--- src/rtl/rx_polar_lock_nx.sv ---
// Multi-lane receive polarity picker and block-lock qualifier.
// For each lane, a debounced confirm/hold FSM selects pos or neg sync data
// and produces a qualified block lock. Data and valid are registered.
//
// state    | meaning
// ---------+-------------------------------------------------------------
// SEARCH   | no polarity candidate, waiting for a single-sided lock
// CONF_POS | counting consecutive pos-only samples toward lock
// CONF_NEG | counting consecutive neg-only samples toward lock
// LOCK_POS | locked on pos side, tolerating up to LOSS_CNT-1 misses
// LOCK_NEG | locked on neg side, tolerating up to LOSS_CNT-1 misses
// GIVEN    | polarity forced by given_polar, lock = registered raw lock
module rx_polar_lock_nx #(
  parameter int LANES       = 4,
  parameter int WIDTH       = 48,
  parameter int CONFIRM_CNT = 16,
  parameter int LOSS_CNT    = 4
) (
  input  logic                   clk,
  input  logic                   reset,
  input  logic                   in_enable,
  input  logic [LANES-1:0]       infer_polar,
  input  logic [LANES-1:0]       given_polar,
  input  logic [LANES-1:0]       infer_blocklock,
  input  logic [LANES-1:0]       given_blocklock,
  input  logic [LANES-1:0]       in_lock_pos,
  input  logic [LANES-1:0]       in_lock_neg,
  input  logic [LANES*WIDTH-1:0] in_data_pos,
  input  logic [LANES*WIDTH-1:0] in_data_neg,
  input  logic [LANES-1:0]       in_valid_pos,
  input  logic [LANES-1:0]       in_valid_neg,
  output logic [LANES*WIDTH-1:0] out_data,
  output logic [LANES-1:0]       out_valid,
  output logic [LANES-1:0]       out_blocklock,
  output logic [2*LANES-1:0]     out_detectedpolar,
  output logic [LANES-1:0]       out_polar_flip,
  output logic                   out_all_locked
);

  typedef enum logic [2:0] {
    S_SEARCH   = 3'd0,
    S_CONF_POS = 3'd1,
    S_CONF_NEG = 3'd2,
    S_LOCK_POS = 3'd3,
    S_LOCK_NEG = 3'd4,
    S_GIVEN    = 3'd5
  } state_t;

  // Loss counter needs at least one bit even when a single miss drops lock.
  localparam int CW = $clog2(CONFIRM_CNT);
  localparam int LW = (LOSS_CNT > 1) ? $clog2(LOSS_CNT) : 1;
  localparam logic [CW-1:0] CONF_LAST = CW'(CONFIRM_CNT - 1);
  localparam logic [LW-1:0] LOSS_LAST = LW'(LOSS_CNT - 1);

  state_t                 state_q [LANES];
  state_t                 state_d [LANES];
  logic [CW-1:0]          cnt_q   [LANES];
  logic [CW-1:0]          cnt_d   [LANES];
  logic [LW-1:0]          loss_q  [LANES];
  logic [LW-1:0]          loss_d  [LANES];
  logic [LANES-1:0]       last_pol_q, last_pol_d;  // 1 = pos
  logic [LANES-1:0]       glock_q, glock_d;
  logic [LANES-1:0]       flip_q, flip_d;
  logic [LANES-1:0]       valid_q, valid_d;
  logic [LANES*WIDTH-1:0] data_q, data_d;

  logic [LANES-1:0]       pos_only, neg_only;
  logic [LANES-1:0]       qlock, sel_neg, sel_valid;

  assign pos_only = in_lock_pos & ~in_lock_neg;
  assign neg_only = in_lock_neg & ~in_lock_pos;

  // Per-lane decode of the current state: lock, polarity code, data side.
  always_comb begin
    qlock             = '0;
    sel_neg           = '0;
    sel_valid         = '0;
    out_blocklock     = '0;
    out_detectedpolar = '1;
    for (int i = 0; i < LANES; i++) begin
      qlock[i]   = (state_q[i] == S_LOCK_POS) || (state_q[i] == S_LOCK_NEG) ||
                   ((state_q[i] == S_GIVEN) && glock_q[i]);
      sel_neg[i] = (state_q[i] == S_LOCK_NEG) ||
                   ((state_q[i] == S_GIVEN) && !given_polar[i]);
      sel_valid[i]     = sel_neg[i] ? in_valid_neg[i] : in_valid_pos[i];
      out_blocklock[i] = qlock[i] & (infer_blocklock[i] | given_blocklock[i]);
      case (state_q[i])
        S_LOCK_POS: out_detectedpolar[2*i +: 2] = 2'b01;
        S_LOCK_NEG: out_detectedpolar[2*i +: 2] = 2'b00;
        S_GIVEN:    out_detectedpolar[2*i +: 2] = {1'b0, given_polar[i]};
        default:    out_detectedpolar[2*i +: 2] = 2'b11;
      endcase
    end
  end

  // Next-state, counter and output-register logic for every lane.
  always_comb begin
    state_d    = state_q;
    cnt_d      = cnt_q;
    loss_d     = loss_q;
    last_pol_d = last_pol_q;
    glock_d    = glock_q;
    data_d     = data_q;
    flip_d     = '0;
    valid_d    = '0;
    if (in_enable) begin
      for (int i = 0; i < LANES; i++) begin
        glock_d[i] = given_polar[i] ? in_lock_pos[i] : in_lock_neg[i];
        data_d[i*WIDTH +: WIDTH] = sel_neg[i] ? in_data_neg[i*WIDTH +: WIDTH]
                                              : in_data_pos[i*WIDTH +: WIDTH];
        valid_d[i] = sel_valid[i] & out_blocklock[i];
        if (!infer_polar[i]) begin
          state_d[i] = S_GIVEN;
          cnt_d[i]   = '0;
          loss_d[i]  = '0;
        end else begin
          case (state_q[i])
            S_GIVEN: begin
              state_d[i] = S_SEARCH;
            end
            S_SEARCH: begin
              if (pos_only[i]) begin
                state_d[i] = S_CONF_POS;
                cnt_d[i]   = CW'(1);
              end else if (neg_only[i]) begin
                state_d[i] = S_CONF_NEG;
                cnt_d[i]   = CW'(1);
              end
            end
            S_CONF_POS: begin
              if (pos_only[i]) begin
                if (cnt_q[i] == CONF_LAST) begin
                  state_d[i]    = S_LOCK_POS;
                  cnt_d[i]      = '0;
                  flip_d[i]     = !last_pol_q[i];
                  last_pol_d[i] = 1'b1;
                end else begin
                  cnt_d[i] = cnt_q[i] + CW'(1);
                end
              end else if (neg_only[i]) begin
                state_d[i] = S_CONF_NEG;
                cnt_d[i]   = CW'(1);
              end else begin
                state_d[i] = S_SEARCH;
                cnt_d[i]   = '0;
              end
            end
            S_CONF_NEG: begin
              if (neg_only[i]) begin
                if (cnt_q[i] == CONF_LAST) begin
                  state_d[i]    = S_LOCK_NEG;
                  cnt_d[i]      = '0;
                  flip_d[i]     = last_pol_q[i];
                  last_pol_d[i] = 1'b0;
                end else begin
                  cnt_d[i] = cnt_q[i] + CW'(1);
                end
              end else if (pos_only[i]) begin
                state_d[i] = S_CONF_POS;
                cnt_d[i]   = CW'(1);
              end else begin
                state_d[i] = S_SEARCH;
                cnt_d[i]   = '0;
              end
            end
            S_LOCK_POS, S_LOCK_NEG: begin
              // The locked side alone decides; the other side is ignored.
              if ((state_q[i] == S_LOCK_POS) ? in_lock_pos[i] : in_lock_neg[i]) begin
                loss_d[i] = '0;
              end else if (loss_q[i] == LOSS_LAST) begin
                state_d[i] = S_SEARCH;
                cnt_d[i]   = '0;
                loss_d[i]  = '0;
              end else begin
                loss_d[i] = loss_q[i] + LW'(1);
              end
            end
            default: begin
              state_d[i] = S_SEARCH;
              cnt_d[i]   = '0;
              loss_d[i]  = '0;
            end
          endcase
        end
      end
    end
  end

  // State and output registers with asynchronous reset.
  always_ff @(posedge clk or posedge reset) begin
    if (reset) begin
      for (int i = 0; i < LANES; i++) begin
        state_q[i] <= S_SEARCH;
        cnt_q[i]   <= '0;
        loss_q[i]  <= '0;
      end
      last_pol_q <= '1;
      glock_q    <= '0;
      flip_q     <= '0;
      valid_q    <= '0;
      data_q     <= '0;
    end else begin
      for (int i = 0; i < LANES; i++) begin
        state_q[i] <= state_d[i];
        cnt_q[i]   <= cnt_d[i];
        loss_q[i]  <= loss_d[i];
      end
      last_pol_q <= last_pol_d;
      glock_q    <= glock_d;
      flip_q     <= flip_d;
      valid_q    <= valid_d;
      data_q     <= data_d;
    end
  end

  assign out_data       = data_q;
  assign out_valid      = valid_q;
  assign out_polar_flip = flip_q;
  assign out_all_locked = &out_blocklock;

endmodule

--- config.mk ---
export PLATFORM = ihp-sg13g2
export DESIGN_NAME = rx_polar_lock_nx
export DESIGN_NICKNAME = d
export VERILOG_FILES = /design/src/rtl/rx_polar_lock_nx.sv
export SDC_FILE = /design/constraint.sdc
export NUM_CORES = 1
export LEC_CHECK = 0
export ABC_AREA = 1
export BUFFER_PORTS_ARGS = -buffer_cell sg13g2_buf_2
export CORE_MARGIN = 24
export CORE_UTILIZATION = 45
export DETAILED_ROUTE_END_ITERATION = 10
export GPL_TIMING_DRIVEN = 0
export HOLD_SLACK_MARGIN = 0.03
export MAX_ROUTING_LAYER = Metal4
export PLACE_DENSITY = 0.79
export SLEW_MARGIN = 30
export SYNTH_ARGS = -nofsm -noshare
export SYNTH_HDL_FRONTEND = slang
export SYNTH_SLANG_ARGS = --single-unit
export TNS_END_PERCENT = 100
--- constraint.sdc ---
create_clock -name clk -period 4.4 [get_ports clk]
set_input_delay 0 -clock clk [delete_from_list [all_inputs] [get_ports clk]]
set_output_delay 0 -clock clk [all_outputs]
set_load 0.01 [all_outputs]
==> results.md <==
STA:
- The final critical path takes up 57.71% of the cycle.
- Setup repair after global routing left no endpoint under its margin.
- The final worst clock skew is between 0.008 and 0.009 ns.
- The total count of max-transition violations in the final report is 0.
- The highest attainable clock frequency is 393.8 MHz.
- The count of endpoints failing hold in the final timing report is 0.
- The max-fanout violation count was 0.
- Setup slack closes at 1.861 ns.
- The slew at the pin closest to its max-slew limit is 0.3463 ns.
- Setup violations remaining at the end of the flow were counted as 0.
- The final period demand of the worst path is ~2.5 ns.
- The worst pin sits at a relative slew slack of between 80 and 90%.

Die:
- The count of pins on the block boundary is 632.
- The floorplan die area is 76300 um2.
- The initial standard-cell utilization of the core is 46.10%.
- The core region is around 50000 um2.
- From left edge to right edge, the die measures 276.2 um.
- After floorplanning, the core was divided into 59 placement rows.
- The tapcell count is 0.
- From bottom edge to top edge, the die measures around 280 um.

CTS:
- The clock tree synthesis step divided the H-tree into 3 levels.
- The clock reaches the later pin of the worst-skew pair after 0.30 ns.
- After clock tree synthesis, the flow added hold-fix buffers numbering slightly above 400.
- TritonCTS created 40 clock buffers.
- The tree is rooted in a buf_8.
- Buffers added to address setup during post-CTS repair amount to 0.
- After clock tree synthesis, the clock-pin slew on the worst setup and hold paths is 0.03 ns.
- Post-CTS repair changed the size of 0 cells.
- The total clock sinks is 244.
- In this run the deepest clock path goes through 3 buffers.
- The TritonCTS clock tree is done.

Yosys:
- For this run, the number of Yosys warnings is 1.
- The leading area contributor after synthesis is dfrbpq_1.
- In the synthesized netlist the dominant register cell turns out to be dfrbpq_1.
- In this run the cell area of the synthesized design comes to 23440 um2.
- Each instance of the synthesized netlist takes up on average 14.69 um2.
- The gate count after technology mapping is 1596.
- The most frequent cell after synthesis is nand2_1.
- The commonest cells after synthesis are 368 x nand2_1, 244 x dfrbpq_1, 239 x a21oi_1, 235 x inv_1, 195 x a22oi_1.
- The portion of synthesized cell area occupied by the leading cell type is about half.
- The post-synth net total is slightly above 2000.
- In the post-synthesis netlist, the biggest area contributors are dfrbpq_1 51%, nand2_1 11%, a21oi_1 9.3%, a22oi_1 9.0%, inv_1 5.5%.
- The number of different library cells used by synthesis comes to 30.
- The number of synthesized register bits is between 200 and 250.
- The part of the Yosys area used for sequential elements is 51.01%.

Power:
- The power density relative to cell area is 275.3 nW/um2.
- The largest voltage drop on the vdd net is 7.366 mV.
- The combinational fraction of design power is between 40% and 50%.
- The cell internal power dissipation is 7.248 mW.
- The share of total power consumed by net switching is between 30% and 40%.
- In this run the static leakage power is 1234 nW.
- The power spent charging and discharging nets is between 3 and 4 mW.
- Per report_power, the clock group accounts for a little under a fifth of the total.
- The total design power is 10.58 mW.
- The proportion of power drawn by flip-flops and latches is 40.6%.

Place:
- The placer congestion estimate is approximately 0.83.
- The count of buffers inserted at the top-level ports is between 600 and 700.
- Timing analysis after detailed placement gives a worst setup slack of between 2 and 2.5 ns.
- The cell count after placement is 2345.
- The cell area after placement is 30010 um2.
- The wire-length estimate of the detail-placed layout is ~73 mm.

Cells and area:
- Fill cells in the final layout number 1818.
- The synthesis-to-finish area growth is 63.94%.
- In the final design database the tool counted about 3200 nets.
- The post-route netlist has between 20 and 30% of its cells at a drive strength greater than 1.
- The final cell area excluding filler cells is 38430 um2.
- The repair_antennas step left the layout with diodes totalling 0.
- After the flow finishes, the layout carries non-filler instances totaling 2800.
- Measured on the finished design, the core utilization comes to between 70% and 80%.

Setup path:
- For this run, the slowest stage of the critical path takes 0.42 ns.
- The critical path is of the input port to flip-flop type.
- The endpoint arrival time on the critical path is 2.71 ns.
- Among the stages of the critical path, the cell type that occurs most often is buf_1.
- The slowest library cell on the worst path is dlygate4sd3_1.
- Traced cell by cell, the critical path runs through dlygate4sd3_1 -> buf_4 -> buf_1 -> inv_2 -> buf_2 -> buf_1 -> buf_2 -> buf_1 -> buf_1 -> buf_1 -> a22oi_1 -> dlygate4sd3_1.
- The number of buffers and inverters on the critical path is 11.
- The worst path required time is 4.57 ns.
- STA classifies the critical path endpoint as a flip-flop.
- The largest fanout of any net on the critical path is 8.
- The element type at the critical path start is an input port.
- The largest delay contributor family on the critical path is buffers and inverters.

Global routing:
- Entering global routing, the biggest net connects 9 pins.
- The global-route wire length before repair is 154.7 mm.
- The initial antenna violation count came to 0.
- The aggregate global-route resource usage is 25.02%.
- The via count of the first global-routing pass is 17530.
- For this run the aggregate overflow at the end of global routing stands at 0.

Drt:
- Before antenna repair, the detailed router went through 5 iterations.
- The Metal4 wire length is between 10 and 15 mm.
- The average routed wire per standard cell is 39.24 um.
- The wire length on Metal3 is roughly 46 mm.
- In this run, the number of DRC markers left after iteration 0 of detailed routing was 2049.
- For this run, design rule violations remaining after detail routing come to 0.
- The wire length on Metal2 is roughly 50 mm.
- The number of nets with antenna violations after routing is 0.
- Across all layers, the routed design uses roughly 19000 vias.
- After detailed routing, the number of vias per cell comes to roughly 6.6.
- The wire length reported by the detailed router is approximately 110 mm.

Flow run:
- The tool flagged a number of max-cap violations equal to 0.

Outcome:
- The run finished with clean final reports.

Worst hold path:
- The path class of the lowest-slack min-delay path is input port to flip-flop.
power by group through the flow:
| stage | Sequential, mW | Combinational [mW] | Clock [mW] |
|---|---|---|---|
| floorplan | 4.38 | 1.57 | 0 |
| global placement | 4.29 | 2.94 | 0 |
| detailed placement | 4.24 | 3.16 | 0 |
| CTS | 4.23 | 4.02 | 1.89 |
| global route | 4.33 | 4.58 | 1.99 |
| finish | 4.30 | 4.35 | 1.93 |
layout by cell type, fill, tap and decap left out, types with 11 or more instances in the layout:
cell / instances
inv_1: 235
buf_4: 25
nand2_1: 368
nand3_1: 43
dfrbpq_1: 244
o21ai_1: 11
buf_1: 168
nor2b_1: 11
nand2_2: 14
buf_2: 644
buf_8: 28
buf_16: 33
inv_2: 15
a22oi_1: 195
a21oi_1: 239
dlygate4sd3_1: 413
nor2_1: 53
nor3_1: 22
tightest hold or removal path, delay by kind of cell:
kind | cells | cell delay [ns]
AOI/OAI and AO/OA | 1 | 0.07
and+or+nand+nor | 2 | 0.18
buffers and inverters | 1 | 0.08
sequential cells by signal (all words and copies together), names as in the netlist:
signal / cells
cnt_q: 16
glock_q: 4
last_pol_q: 4
loss_q: 8
out_data: 192
out_polar_flip: 4
out_valid: 4
state_q: 12
final cells by class:
class	count	area [um2]	share of cell area, %
plain buffers	108	1348	3.508
clock buffers	41	1664	4.330
clock inverters	1	10.89	0.02833
inverters	255	1450	3.772
multi-input cells	989	8689	22.61
flip-flops and latches	244	11950	31.10
repair buffers	1162	13310	34.65
kinds of logic after synthesis:
| logic type | count (synthesis) | synth area share, % |
|---|---|---|
| compound gates | 448 | 18.88 |
| xor+xnor | 1 | 0.06194 |
| buf+inv | 363 | 11.94 |
| flops | 244 | 51.01 |
| simple gates | 540 | 18.10 |
path summary, 6_finish.rpt:
| kind | to | cells past startpoint | start | slack, ns |
|---|---|---|---|---|
| worst max-delay path | out_data[141] | 12 | in_enable | 1.86 |
| worst min-delay path | out_polar_flip[2] | 4 | in_lock_neg[2] | 0.07 |
| worst max register to register | out_data[48] | 12 | state_q[8] | 2.09 |
| worst min register to register | loss_q[7] | 2 | loss_q[7] | 0.29 |
| max in group asynchronous | glock_q[2] | 6 | reset | 3.34 |
| min in group asynchronous | state_q[9] | 3 | reset | 0.16 |
stage by stage:
step / hold WS, ns / TNS (ns)
6_report: 0.07410 / 0
5_1_grt: 0.05885 / 0
4_1_cts: 0.04020 / 0
3_5_place_dp: 0.1774 / 0
3_3_place_gp: 0.1733 / -398.75
2_1_floorplan: 0.09951 / 0
routing by layer:
layer / up-vias / global-route usage (%) / part of all wire [%]
Metal5: - / - / 0
Metal4: 0 / 2.868 / 12
Metal3: 1816 / 26.54 / 42
Metal2: 8926 / 45.24 / 46
Metal1: 7872 / - / -
(Power assumes the default switching activity.)
